File: src/rtl/route_table_ctrl.sv
// rtl/route_table_ctrl.sv - route table loader and two-requester lookup arbiter
// Lookups are tagged so searcher responses return to their requester; loads drain the searcher first.
module route_table_ctrl #(
  parameter int LOOKUP_LAT  = 3,
  parameter int ENTRY_WORDS = 8
) (
  input  logic                      clk,
  input  logic                      rst,
  input  logic                      cfg_start,
  input  logic [6:0]                cfg_count,
  input  logic                      cfg_word_valid,
  input  logic [31:0]               cfg_word,
  output logic                      cfg_word_ready,
  output logic                      cfg_busy,
  output logic                      cfg_done,
  input  logic [1:0]                req_valid,
  input  logic [1:0][31:0]          req_ip,
  output logic [1:0]                req_ready,
  output logic [1:0]                rsp_valid,
  output logic                      srch_init_mode,
  output logic                      srch_init_entry_wr,
  output logic [32*ENTRY_WORDS-1:0] srch_init_entry_data,
  output logic [5:0]                srch_init_entry_addr,
  output logic                      srch_lookup_valid,
  output logic [31:0]               srch_lookup_dst_ip,
  input  logic                      srch_resp_valid,
  output logic                      err_unexpected,
  output logic                      err_missing
);
  typedef enum logic [1:0] {S_IDLE, S_DRAIN, S_LOAD, S_DONE} state_t;
  localparam int WCW = (ENTRY_WORDS > 1) ? $clog2(ENTRY_WORDS) : 1;
  localparam int DW  = 32 * ENTRY_WORDS;

  state_t              state_q, state_d;
  logic                last_q, last_d;
  logic [LOOKUP_LAT:0] tag_v_q, tag_v_d, tag_id_q, tag_id_d;
  logic                lk_valid_q, lk_valid_d;
  logic [31:0]         lk_ip_q, lk_ip_d;
  logic                err_unexp_q, err_unexp_d, err_miss_q, err_miss_d;
  logic [6:0]          eff_q, eff_d, entry_cnt_q, entry_cnt_d;
  logic [WCW-1:0]      word_cnt_q, word_cnt_d;
  logic                fin_q, fin_d;
  logic [DW-1:0]       buf_q, buf_d, data_q, data_d;
  logic                wr_q, wr_d;
  logic [5:0]          addr_q, addr_d;
  logic                busy_q, busy_d, mode_q, mode_d, done_q, done_d;

  logic                grant_any, grant_id, head_v, head_id, word_acc, entry_end;
  logic [6:0]          entry_idx;

  assign req_ready      = {2{(state_q == S_IDLE) && !cfg_start}};
  assign cfg_word_ready = (state_q == S_LOAD) && !fin_q;
  assign head_v         = tag_v_q[LOOKUP_LAT];
  assign head_id        = tag_id_q[LOOKUP_LAT];
  assign rsp_valid      = {srch_resp_valid && head_v && head_id,
                           srch_resp_valid && head_v && !head_id};
  assign word_acc       = cfg_word_ready && cfg_word_valid;
  assign entry_end      = word_acc && (word_cnt_q == WCW'(ENTRY_WORDS - 1));
  // Entry index includes a write retiring this cycle, so an entry completing now gets the next address.
  assign entry_idx      = entry_cnt_q + {6'd0, wr_q};

  always_comb begin
    grant_any = 1'b0;
    grant_id  = 1'b0;
    if (req_ready[0]) begin
      if (req_valid == 2'b11) begin
        grant_any = 1'b1;
        grant_id  = ~last_q;
      end else if (req_valid[0]) begin
        grant_any = 1'b1;
        grant_id  = 1'b0;
      end else if (req_valid[1]) begin
        grant_any = 1'b1;
        grant_id  = 1'b1;
      end
    end
  end

  always_comb begin
    state_d     = state_q;
    last_d      = grant_any ? grant_id : last_q;
    lk_valid_d  = grant_any;
    lk_ip_d     = grant_any ? req_ip[grant_id] : lk_ip_q;
    tag_v_d[0]  = grant_any;
    tag_id_d[0] = grant_id;
    for (int i = 1; i <= LOOKUP_LAT; i++) begin
      tag_v_d[i]  = tag_v_q[i-1];
      tag_id_d[i] = tag_id_q[i-1];
    end
    err_unexp_d = err_unexp_q | (srch_resp_valid & ~head_v);
    err_miss_d  = err_miss_q | (head_v & ~srch_resp_valid);

    buf_d      = buf_q;
    word_cnt_d = word_cnt_q;
    if (word_acc) begin
      buf_d[32*int'(word_cnt_q) +: 32] = cfg_word;
      word_cnt_d = entry_end ? '0 : word_cnt_q + WCW'(1);
    end
    // The write register is separate from the assembly buffer so the next entry can stream in immediately.
    wr_d        = entry_end;
    data_d      = entry_end ? buf_d : data_q;
    addr_d      = entry_end ? entry_idx[5:0] : addr_q;
    entry_cnt_d = entry_idx;
    fin_d       = fin_q | (entry_end && (entry_idx == eff_q - 7'd1));
    eff_d       = eff_q;

    case (state_q)
      S_IDLE: if (cfg_start) begin
        state_d = S_DRAIN;
        eff_d   = (cfg_count > 7'd64) ? 7'd64 : cfg_count;
      end
      S_DRAIN: if (tag_v_q == '0) begin
        state_d     = (eff_q == 7'd0) ? S_DONE : S_LOAD;
        entry_cnt_d = '0;
        word_cnt_d  = '0;
        fin_d       = 1'b0;
      end
      S_LOAD: if (wr_q && fin_q) state_d = S_DONE;
      S_DONE: state_d = S_IDLE;
    endcase

    busy_d = (state_d != S_IDLE);
    mode_d = (state_d == S_LOAD) || (state_d == S_DONE);
    done_d = (state_d == S_DONE);
  end

  always_ff @(posedge clk or posedge rst) begin
    if (rst) begin
      state_q     <= S_IDLE;
      last_q      <= 1'b1;
      tag_v_q     <= '0;
      tag_id_q    <= '0;
      lk_valid_q  <= 1'b0;
      lk_ip_q     <= '0;
      err_unexp_q <= 1'b0;
      err_miss_q  <= 1'b0;
      eff_q       <= '0;
      entry_cnt_q <= '0;
      word_cnt_q  <= '0;
      fin_q       <= 1'b0;
      buf_q       <= '0;
      data_q      <= '0;
      wr_q        <= 1'b0;
      addr_q      <= '0;
      busy_q      <= 1'b0;
      mode_q      <= 1'b0;
      done_q      <= 1'b0;
    end else begin
      state_q     <= state_d;
      last_q      <= last_d;
      tag_v_q     <= tag_v_d;
      tag_id_q    <= tag_id_d;
      lk_valid_q  <= lk_valid_d;
      lk_ip_q     <= lk_ip_d;
      err_unexp_q <= err_unexp_d;
      err_miss_q  <= err_miss_d;
      eff_q       <= eff_d;
      entry_cnt_q <= entry_cnt_d;
      word_cnt_q  <= word_cnt_d;
      fin_q       <= fin_d;
      buf_q       <= buf_d;
      data_q      <= data_d;
      wr_q        <= wr_d;
      addr_q      <= addr_d;
      busy_q      <= busy_d;
      mode_q      <= mode_d;
      done_q      <= done_d;
    end
  end

  assign cfg_busy             = busy_q;
  assign cfg_done             = done_q;
  assign srch_init_mode       = mode_q;
  assign srch_init_entry_wr   = wr_q;
  assign srch_init_entry_data = data_q;
  assign srch_init_entry_addr = addr_q;
  assign srch_lookup_valid    = lk_valid_q;
  assign srch_lookup_dst_ip   = lk_ip_q;
  assign err_unexpected       = err_unexp_q;
  assign err_missing          = err_miss_q;
endmodule

File: config.mk
export PLATFORM = asap7
export DESIGN_NAME = route_table_ctrl
export DESIGN_NICKNAME = d
export VERILOG_FILES = /design/src/rtl/route_table_ctrl.sv
export SDC_FILE = /design/constraint.sdc
export NUM_CORES = 1
export LEC_CHECK = 0
export BUFFER_PORTS_ARGS = -buffer_cell BUFx3_ASAP7_75t_R
export CAP_MARGIN = 20
export CORE_MARGIN = 1
export CORE_UTILIZATION = 55
export CORNER = BC
export DETAILED_ROUTE_END_ITERATION = 10
export PLACE_DENSITY = 0.79
export SETUP_SLACK_MARGIN = 30.0
export SKIP_LAST_GASP = 1
export SLEW_MARGIN = 25
export SYNTH_ARGS = -nofsm -noshare
export SYNTH_HDL_FRONTEND = slang
export SYNTH_SLANG_ARGS = --single-unit
File: constraint.sdc
# times in ps, capacitances in fF
create_clock -name clk -period 1855 [get_ports clk]
set_input_delay 371 -clock clk [delete_from_list [all_inputs] [get_ports clk]]
set_output_delay 371 -clock clk [all_outputs]
set_load 10 [all_outputs]
## Yosys cells after proc, flatten, opt, wreduce, memory -nomap -nowiden

Cells that the tools add are included.

| operators by class | value |
|---|---|
| add/sub/neg operators | 4 |
| eq/ne operators | 8 |
| multiplexer cells | 25 |
| shifts and indexed selects | 2 |
| $mul | 0 |
| bitwise logic cells | 8 |
| div/mod/pow operators | 0 |
| $lt $le $gt $ge | 2 |
| reduce and logical (&&, ||, !) cells | 18 |

Operators by type and width:

| operator | number |
|---|---|
| bitwise mux 256 bit | 1 |
| two-way mux 256 bit | 1 |
| variable shift 32 x 33 -> 256 bit, first input constant | 1 |
| variable part select 32 x 33 -> 256 bit | 1 |
| two-way mux 32 bit | 2 |
| negation 8 -> 33 bit | 1 |
| two-way mux 7 bit | 3 |
| two-way mux 3 bit | 4 |
| == test 2 bit, second input constant | 5 |
| two-way mux 1 bit | 10 |
| logical AND 1 bit | 9 |
| one-hot mux 2 bit (4 select lines) | 1 |
| adder 7 x 1 -> 7 bit | 1 |
| == test 7 bit | 1 |
| greater-than comparator 7 bit, second input constant | 1 |
| logical NOT 7 bit | 1 |
| subtractor 7 x 1 -> 7 bit, second input constant | 1 |
| two-way mux 2 bit | 3 |
| logical NOT 4 bit | 1 |
| adder 3 x 1 -> 3 bit, second input constant | 1 |
| == test 3 bit, second input constant | 1 |
| logical NOT 1 bit | 3 |
| NOT 1 bit | 3 |
| OR 1 bit | 3 |
| 7 further kinds | 8 |

| word-level totals | value |
|---|---|
| memories | 0 |
| output and inout bits | 306 |
| ROM bits | 0 |
| input bits | 110 |
| bits in writable memories | 0 |
| logic and storage cells | 86 |
| bits in latches | 0 |
| flip-flop bits (word level) | 586 |

## Depth between registers and ports, before layout

Gate-level depths: netlist (run 1).

| logic depth | value |
|---|---|
| depth after elaboration | 8 |
| depth in mapped cells | 9 |
| depth with buffers taken out | 7 |

## Worst setup path after synthesis (run 1)

Ideal clock, no wire load.

| timing path | value |
|---|---|
| kind | input port to output port |
| from | input cfg_start |
| to | output req_ready[1] |
| path buffers | 2 |
| slack | 1,028.6 ps |
| stages | 4 |
| arrival time | 455.4 ps |
| data required time | 1,484.0 ps |
| cells stage by stage | INVx1 -> AND3x1 -> BUFx2 -> BUFx2 |

| between the ends | value |
|---|---|
| longest elaborated chain between the ends | 2 |

Ends and longest elaborated chain:

| element | RTL line | text |
|---|---|---|
| start: declaration | 9 | `input logic cfg_start,` |
| logical NOT 1 bit | 51 | `assign req_ready = {2{(state_q == S_IDLE) && !cfg_start}};` |
| logical AND 1 bit | 51 |  |
| end: declaration | 18 | `output logic [1:0] req_ready,` |

No other way between the ends.

## Worst setup path in the final report (run 1)

| timing path | value |
|---|---|
| from | input cfg_start |
| to | output req_ready[0] |

Same word-level chain as after synthesis.

==> flow_summary_export.csv, run 1 <==
group,metric,value,unit
clock_network,clkLatencyLatePin,77,ps
die,core_region_area,634.6,um^2
finish,syn2layout_area_growth,19.14,%
sta,tns_setup,0,ps
sta,hold_viol,0,
sta,post-route-period-util,0.4412,
global_routing,grt_pass1_wl,12.15,mm
yosys,mappedNetlistArea,353.3,um^2
setup_path,setup.worst_path.class,"in -> out",
yosys,async_set_or_reset_flop_fraction_in_the_synthesized_netlist,1.000,
clock_network,postCtsHoldBufs,0,
drt,drc,0,
clock_network,post_cts_setup_driven_buffer_insertion_count,0,
finish,fin_area,420.9,um^2
job,max_cap_violations,0,
global_routing,grt_start_max_net_pins,146,
sta,finalSetupViolations,0,
clock_network,cts-root-to-sink-buffers,3,
clock_network,cts_bufs_inserted,28,
hold_path,hold_class,"reg -> reg",
finish,num_antenna_cells,0,
drt,vias_per_cell,7.060,
pwr,p_per_area,3258,nW/um^2
clock_network,clock_sink_count,552,
sta,clock-skew-final,9.752,ps
setup_path,worstSetupStartpointType,"input pin",
yosys,syn_avg_cell_area,0.1559,um^2
place,placement.io_buffers,415,
outcome,status,"completed",
setup_path,critical_path_required,1484,ps
clock_network,clockRootBuffer,"BUFx8",
sta,final-max-slew-violation-count,0,
sta,final.min_clock_period,818.5,ps
die,io_pins,416,
drt,routed_wirelength,7.973,mm
clock_network,tritoncts_clock_tree,"done",
pwr,post-layout-total-power,1371,uW
yosys,synth-seq-cells,552,
die,die_y,27.34,um
setup_path,worstPathArrival,448,ps
setup_path,nature_of_the_critical_path_endpoint,"output pin",
drt,route.detailed.wl_per_inst,2.374,um
finish,post_route_cells_drive_above_1_share,0.3094,
clock_network,cts_resized,0,
global_routing,grt_pass1_vias,21900,
sta,relSlewSlack,0.1064,
drt,detailedRoute.firstPassIterationCount,4,
drt,ant_nets,0,
place,hpwlAfterDp,5.381,mm
global_routing,grt.overflow.total,0,
drt,first_iter_violations,925,
sta,max_slew.worst_pin.slew,285.9,ps
global_routing,global_route.usage.total,0.1264,
die,std_cell_rows,93,
place,placed_area,407.7,um^2
clock_network,clk_pin_slew_worst_paths,15,ps
finish,net_count_of_the_finished_layout,3213,
yosys,yosys_most_used_dff,"DFFASRHQNx1",
clock_network,ctsHtreeMaxLevel,1,
yosys,yosys_warnings,1,
pwr,static_leakage,0.2303,uW
die,die_w,27.34,um
pwr,power.ir.vdd_worst,1395,uV
yosys,post_synthesis_sequential_area_ratio,0.5923,
sta,max_freq,1222,MHz
finish,fin_cells,3358,
die,design.die.area,747.7,um^2
sta,grt_setup_unrepaired,"no",
drt,num_vias,23710,
place,post-place-cells,3301,
die,initial_utilization,0.5568,
setup_path,timing.critical_path.fanout_max,4,
place,place_congestion,0.5812,
yosys,synthesis.instances,2266,
yosys,cell_variety_after_synth,32,
## sequential cells by signal, indices dropped and copies added (netlist names), 3 cells and up
register	cells
entry_cnt_q	7
buf_q	224
srch_lookup_dst_ip	32
tag_id_q	4
word_cnt_q	3
eff_q	7
tag_v_q	4
srch_init_entry_data	256
srch_init_entry_addr	6
## cell type report
| cell class | count | area (um^2) |
|---|---|---|
| flip-flops and latches | 552 | 209.3 |
| repair buffers | 438 | 40.01 |
| multi-input cells | 1170 | 113.1 |
| clock buffers | 43 | 10.89 |
| inverters | 361 | 15.91 |
| fillers | 3090 | 213.7 |
| well taps | 233 | 6.794 |
| clock inverters | 9 | 0.7873 |
| tie cells | 552 | 24.14 |
## layout by cell type (no fill, tap or decap), types with 8 or more instances in the layout
cell type    count
AO21x1         261
DFFASRHQNx1    552
AND2x2          11
AO21x2         140
INVx1          357
OA21x2         258
BUFx3          426
AOI21x1         32
BUFx16f         31
NOR2x1         198
OAI21x1         34
AND3x1          20
OA211x2         35
XOR2x2           8
NAND2x1        135
TIEHIx1        552
## per-stage QoR
stage	worst slack [ps]	utilization	hold WS [ps]
2_1_floorplan	63.60	-	30.83
3_3_place_gp	1037	0.6420	31.45
3_5_place_dp	1038	0.6425	31.60
4_1_cts	1037	0.6609	30.56
5_1_grt	1033	0.6633	32.05
6_report	1036	0.6633	29.40
## path summary, 6_finish.rpt
check / start / end / slack (ps) / cells past startpoint
worst min-delay path: tag_id_q[2] / tag_id_q[3] / 29 / 1
min in group asynchronous: rst / srch_init_entry_data[229] / 304 / 2
max in group asynchronous: rst / srch_init_entry_data[21] / 1302 / 6
worst max register to register: word_cnt_q[2] / srch_init_entry_data[99] / 1344 / 6
worst min register to register: tag_id_q[2] / tag_id_q[3] / 29 / 1
worst max-delay path: cfg_start / req_ready[0] / 1036 / 4
## cells in the mapped netlist (4+ instances only)
cell,number,share of area
AO21x1,261,0.065
AND2x2,11,0.0027
BUFx3,16,0.0040
NOR2x1,198,0.049
XNOR2x1,4,0.0020
NAND2x1,135,0.033
BUFx4f,6,0.0020
INVx1,359,0.044
BUFx6f,19,0.0078
OA21x2,258,0.075
OR2x2,4,0.00099
AND3x1,20,0.0050
DFFASRHQNx1,552,0.59
AOI21x1,32,0.011
OA211x2,35,0.012
OR3x1,5,0.0012
XOR2x2,8,0.0036
XNOR2x2,6,0.0027
OAI21x1,34,0.011
BUFx2,141,0.029
AO21x2,140,0.040
AND4x1,10,0.0029
## worst max-delay path, cell delays in order
cell,delay [ps]
BUFx3,11
INVx1,8
AND3x1,29
BUFx3,26
## power breakdown
part	switching (uW)	leakage [uW]	internal [uW]	total [uW]
logic	280	0.156	203	483
registers	57.6	0.0628	508	566
clock network	155	0.0113	167	322
## cell families after synthesis
group | share of synthesized area
simple gates | 0.09756
buf+inv | 0.08765
other cells | 0.0001238
fa+ha+maj | 0.0003714
compound gates | 0.2137
flops | 0.5923
xor+xnor | 0.008336
## per-layer routing
metal / track usage / routed length (um) / vias up
M1: - / - / 8245
M2: 0.3037 / 2534 / 13210
M3: 0.2607 / 3973 / 1949
M4: 0.03664 / 1214 / 301
M5: 0.02229 / 251 / 4
M6: 0 / 0 / 0
M7: 0 / 0 / -
No activity file was read; power rests on OpenSTA's default activity.
==> run 2, diff against run 1 <==
- clock period: 1855 -> 820 ps (I/O delays scaled with it)
==> run 2 against run 1 <==
Compared with the run above:
- via count shrank 0.13%
- clock power rose by 130%
- register-to-register slack got worse by 890 ps
- critical path depth increased by 3
- sequential share of layout area is 0.076 points lower
- non-clock buffer count grew 1
- clock skew shrank 1.0 ps
- setup slack worse by 630 ps
- utilization rose by 0.10 points
- die area is the same
- combinational power rose by 130%
- critical endpoint is now srch_init_entry_data[120]
==> flow_summary_export.csv, run 2 (synthesis results as in run 1) <==
group,metric,value,unit
drt,m3RoutedLength,4.008,mm
clock_network,clockRootBuffer,"BUFx8",
sta,max_slew.worst_pin.slew,290.4,ps
drt,route.detailed.wl_per_inst,2.407,um
pwr,static_leakage,0.2319,uW
global_routing,global_route.usage.total,0.1276,
hold_path,hold_class,"reg -> reg",
clock_network,post_cts_setup_driven_buffer_insertion_count,0,
job,max_cap_violations,0,
sta,clock-skew-final,8.716,ps
drt,vias_per_cell,7.049,
setup_path,worstSetupStartpointType,"input pin",
sta,relSlewSlack,0.09261,
setup_path,crit_path_slowest_cell,"AND4x2",
sta,finalSetupViolations,0,
hold_path,hold_path.startpoint,"tag_id_q[0]",
finish,layout.area.seq,209.3,um^2
setup_path,cp_cell_sequence,"BUFx3 -> AND3x4 -> AND4x2 -> NAND2x2 -> INVx4 -> BUFx6f -> OA21x2",
die,die_w,27.34,um
sta,post-route-period-util,0.4982,
global_routing,grt_start_max_net_pins,157,
clock_network,clock_sink_count,552,
setup_path,nature_of_the_critical_path_endpoint,"register",
outcome,status,"completed",
die,design.die.area,747.7,um^2
hold_path,hold_depth,1,
pwr,sequential_share_of_power,0.411,
pwr,p_per_area,7390,nW/um^2
die,die_y,27.34,um
global_routing,grt_pass1_wl,12.18,mm
clock_network,cts_bufs_inserted,28,
pwr,internal-power,1992,uW
hold_path,min_delay_worst_endpoint,"tag_id_q[1]",
drt,num_vias,23680,
finish,final.fill_count,3206,
sta,max_freq,2448,MHz
pwr,comb_power_share,0.352,
setup_path,timing.critical_path.fanout_max,62,
pwr,clock_power_share,0.237,
drt,ant_nets,0,
global_routing,grt.overflow.total,0,
sta,final.min_clock_period,408.5,ps
sta,tns_setup,0,ps
finish,footprint_of_the_multi_input_gates,113.1,um^2
finish,layout.cells.most_common_list,"DFFASRHQNx1 (552), TIEHIx1 (552), BUFx3 (426), INVx1 (357), AO21x1 (261)",
finish,final_core_util,0.6643,
clock_network,clk_pin_slew_worst_paths,17,ps
setup_path,timing.critical_path.slowest_cell_delay,87,ps
clock_network,cts_resized,0,
pwr,power.net_switching,1123,uW
sta,final-max-slew-violation-count,0,
clock_network,ctsHtreeMaxLevel,1,
die,core_region_area,634.6,um^2
setup_path,path_delay_family,"simple AND/OR/NAND/NOR gates",
place,placement.io_buffers,415,
finish,syn2layout_area_growth,19.32,%
place,hpwlAfterDp,5.441,mm
setup_path,setup.worst_path.class,"in -> reg",
setup_path,worstPathArrival,465,ps
setup_path,reg2reg_to,"srch_init_entry_data[120]",
setup_path,cp.buffers_inverters,3,
setup_path,critical_path_required,876,ps
place,place_congestion,0.5729,
finish,largest_register_ff_count,256,
pwr,power.ir.vdd_worst,2439,uV
global_routing,grt_pass1_vias,21880,
clock_network,clkLatencyLatePin,77,ps
pwr,switching_share,0.3605,
setup_path,timing.reg2reg.setup_slack,451,ps
sta,grt_setup_unrepaired,"no",
finish,post_route_cells_drive_above_1_share,0.3097,
sta,hold_viol,0,
setup_path,ff2ff_path_depth,6,
drt,detailedRoute.firstPassIterationCount,4,
drt,m2_wirelength,2.566,mm
clock_network,postCtsHoldBufs,0,
drt,first_iter_violations,767,
die,initial_utilization,0.5568,
finish,num_antenna_cells,0,
sta,holdWs,26.70,ps
clock_network,tritoncts_clock_tree,"done",
drt,route.m4.wl,1.234,mm
drt,routed_wirelength,8.084,mm
drt,drc,0,
clock_network,cts-root-to-sink-buffers,3,
die,std_cell_rows,93,
setup_path,rr_startpoint,"state_q[0]",
die,io_pins,416,
finish,net_count_of_the_finished_layout,3214,
run 2: changes by cell type in the layout (fill, tap and decap cells not counted), sizes merged:
cell | previous run | this run
BUF | 481 | 479
INV | 370 | 373
run 2: metrics by stage:
| step | cell area [um^2] | total power (uW) | std cells | setup slack (ps) |
|---|---|---|---|---|
| 2_1_floorplan | 377.4 | 2212 | 2817 | 175.0 |
| 3_3_place_gp | 407.5 | 2369 | 3300 | 335.9 |
| 3_5_place_dp | 407.5 | 2384 | 3300 | 336.4 |
| 4_1_cts | 419.3 | 3109 | 3352 | 411.6 |
| 5_1_grt | 421.6 | 3190 | 3359 | 394.3 |
| 6_report | 421.6 | 3115 | 3359 | 411.5 |
run 2: power groups by stage:
stage	registers [uW]	logic (uW)	clock network (uW)
floorplan	1300	916	0
global placement	1300	1070	0
detailed placement	1300	1080	0
CTS	1280	1090	741
global route	1290	1130	767
finish	1280	1100	739
run 2: worst max path at each step:
| stage | startpoint | end | slack (ps) | cells after the start |
|---|---|---|---|---|
| 6_report | cfg_word_valid | srch_init_entry_data[120] | 411 | 7 |
| 5_1_grt | cfg_word_valid | srch_init_entry_data[120] | 394 | 7 |
| 4_1_cts | cfg_word_valid | srch_init_entry_data[227] | 412 | 8 |
| 3_5_place_dp | cfg_word_valid | srch_init_entry_data[227] | 336 | 8 |
| 3_3_place_gp | cfg_word_valid | srch_init_entry_data[226] | 336 | 8 |
| 2_1_floorplan | rst | last_q | 175 | 1 |
run 2: cell type report:
type | count | area share
tap | 233 | 0.01612
timing repair buffer | 439 | 0.09580
inverter | 361 | 0.03801
tie | 552 | 0.05727
multi-input combinational | 1170 | 0.2684
clock inverter | 12 | 0.002490
sequential | 552 | 0.4964
clock buffer | 40 | 0.02556
run 2: worst register-to-register path, delay by kind of cell (launching register included):
kind	cells	stage delay, ps
compound gates	1	45
buf+inv	2	105
simple gates	3	147
flops	1	56
run 2: per-layer routing:
layer,vias to the layer above,global-route usage,part of all wire
M2,13190,0.3001,0.32
M4,295,0.04079,0.15
M1,8248,-,-
M6,0,0,0
M7,-,0,0
M3,1941,0.2649,0.50
M5,2,0.02326,0.034
==> run 3, diff against run 2 <==
- ABC_AREA: default -> 1
- CORE_UTILIZATION: 55 -> 52
- PLACE_DENSITY: 0.79 -> 0.78
- clock period: 820 -> 360 ps (I/O delays scaled with it)
==> run 3 against run 2 <==
Compared with the run above:
- wire length down 2.3%
- critical path type is now reg -> reg
- die area up 12%
- sequential cell count unchanged
- total power rose to 4.0 times the previous value
- critical endpoint is now srch_init_entry_data[86]
- critical path depth is 1 lower
==> flow_summary_export.csv, run 3 <==
group,metric,value,unit
global_routing,global_route.usage.total,0.1120,
die,design.die.area,836.0,um^2
global_routing,grt.overflow.total,0,
clock_network,clk_pin_slew_worst_paths,15,ps
global_routing,grt_start_max_net_pins,84,
yosys,synth_top_area_cell,"DFFASRHQNx1",
drt,drc,0,
yosys,synth-seq-cells,552,
finish,largest_register_ff_count,256,
die,die_w,28.91,um
setup_path,worstPathArrival,348,ps
place,hpwlAfterDp,5.824,mm
yosys,syn_avg_cell_area,0.1404,um^2
pwr,p_per_area,27900,nW/um^2
setup_path,worstSetupStartpointType,"register",
drt,num_vias,24690,
global_routing,grt_pass1_wl,12.04,mm
yosys,post-synth-top-area-fraction,0.5555,
pwr,post-layout-total-power,12550,uW
yosys,yosys_warnings,1,
finish,fin_cells,3878,
drt,vias_per_cell,6.367,
sta,final.min_clock_period,289.5,ps
place,post-place-cells,3812,
yosys,netlist_top_cells_count,"INVx1 (794), DFFASRHQNx1 (552), NOR2x1 (268)",
drt,route.detailed.wl_per_inst,2.036,um
outcome,status,"completed",
setup_path,setup.worst_path.class,"reg -> reg",
yosys,post_synthesis_sequential_area_ratio,0.5555,
place,placement.io_buffers,415,
die,die_y,28.91,um
setup_path,timing.critical_path.fanout_max,44,
yosys,cell_variety_after_synth,30,
setup_path,crit_path_slowest_cell,"DFFASRHQNx1",
yosys,mappedNetlistArea,376.7,um^2
sta,max_slew.worst_pin.slew,162.8,ps
clock_network,cts-root-to-sink-buffers,3,
sta,tns_setup,0,ps
drt,first_iter_violations,585,
clock_network,clkLatencyLatePin,80,ps
sta,grt_setup_unrepaired,"no",
sta,post-route-period-util,0.8041,
clock_network,cts_bufs_inserted,29,
finish,final.fill_count,3740,
setup_path,cp_cell_sequence,"INVx3 -> AND4x2 -> AND2x6 -> BUFx6f -> NOR2x1 -> AOI21x1",
finish,post_route_cells_drive_above_1_share,0.2207,
yosys,netlist_top_cells_area,"DFFASRHQNx1 (56%), INVx1 (9.2%), AOI21x1 (6.6%), OA21x2 (6.4%), NOR2x1 (6.2%)",
finish,syn2layout_area_growth,19.39,%
sta,final-max-slew-violation-count,0,
sta,clock-skew-final,9.109,ps
setup_path,cp.buffers_inverters,2,
yosys,yosys_most_used_dff,"DFFASRHQNx1",
setup_path,timing.critical_path.slowest_cell_delay,53,ps
hold_path,hold_class,"in -> reg",
job,max_cap_violations,0,
clock_network,tritoncts_clock_tree,"done",
sta,hold_viol,0,
finish,net_count_of_the_finished_layout,3717,
setup_path,path_delay_family,"simple AND/OR/NAND/NOR gates",
die,initial_utilization,0.5250,
clock_network,clock_sink_count,552,
drt,routed_wirelength,7.895,mm
finish,layout.cells.most_common_list,"INVx1 (793), DFFASRHQNx1 (552), TIEHIx1 (552), BUFx3 (444), NOR2x1 (268)",
drt,ant_nets,0,
sta,finalSetupViolations,0,
sta,relSlewSlack,0.4913,
pwr,static_leakage,0.2054,uW
clock_network,post_cts_setup_driven_buffer_insertion_count,0,
drt,detailedRoute.firstPassIterationCount,4,
die,core_region_area,717.4,um^2
yosys,async_set_or_reset_flop_fraction_in_the_synthesized_netlist,1.000,
pwr,power.ir.vdd_worst,17690,uV
die,io_pins,416,
setup_path,nature_of_the_critical_path_endpoint,"register",
clock_network,ctsHtreeMaxLevel,1,
yosys,synthMostInstantiatedCell,"INVx1",
clock_network,cts_resized,0,
finish,num_antenna_cells,0,
clock_network,clockRootBuffer,"BUFx8",
clock_network,postCtsHoldBufs,12,
yosys,synthesis.instances,2682,
sta,max_freq,3454,MHz
setup_path,critical_path_required,418,ps
die,std_cell_rows,99,
finish,most_common_library_cell_in_the_layout_ignoring_fill_and_taps,"INVx1",
place,place_congestion,0.5605,
global_routing,grt_pass1_vias,22270,
## run 3: worst paths after layout
path,startpoint,endpoint,slack [ps],cells after the start
worst min register to register,tag_id_q[2],tag_id_q[3],28,1
worst min-delay path,cfg_word[31],buf_q[127],6,2
worst max-delay path,srch_init_mode,srch_init_entry_data[86],71,6
min in group asynchronous,rst,buf_q[182],10,3
max in group asynchronous,rst,buf_q[14],226,4
worst max register to register,srch_init_mode,srch_init_entry_data[86],71,6
## run 3: metal layers
metal	GRT usage	vias to the layer above	wire, um
M3	0.2284	1584	3872
M1	-	9144	-
M4	0.03192	346	931
M6	0	0	0
M5	0.02985	0	406
M2	0.2627	13620	2684
M7	0	-	0
## run 3: cell families after synthesis
logic type | count (synthesis) | synth area share
AO/OA/AOI/OAI | 631 | 0.1766
XOR/XNOR | 10 | 0.004258
buffers and inverters | 934 | 0.1317
flip-flops | 552 | 0.5555
other | 1 | 0.0001161
AND/OR/NAND/NOR | 554 | 0.1318
## run 3: layout make-up
cell class	instances	area, um^2	area share
inverter	798	35.14	0.07814
multi-input combinational	1195	117.9	0.2622
sequential	552	209.3	0.4653
clock buffer	42	11.28	0.02510
timing repair buffer	479	43.07	0.09578
tap	248	7.232	0.01608
clock inverter	12	1.633	0.003631
tie	552	24.14	0.05369
## run 3: power breakdown
group          switching [uW]  internal (uW)  leakage [uW]
Sequential                359           3780        0.0634
Clock                     837            913        0.0122
Combinational            4420           2250         0.130
Total                    5610           6930         0.205
## run 3: through the flow
stage            util  cell area (um^2)  setup WS (ps)  hold slack (ps)
3_5_place_dp   0.6076             435.9          61.50            31.53
6_report       0.6268             449.7          70.51            6.265
4_1_cts        0.6268             449.7          72.14           0.3513
2_1_floorplan       -             400.8          39.13            30.83
3_3_place_gp   0.6076             435.9          66.18            31.01
5_1_grt        0.6268             449.7          66.24            2.014
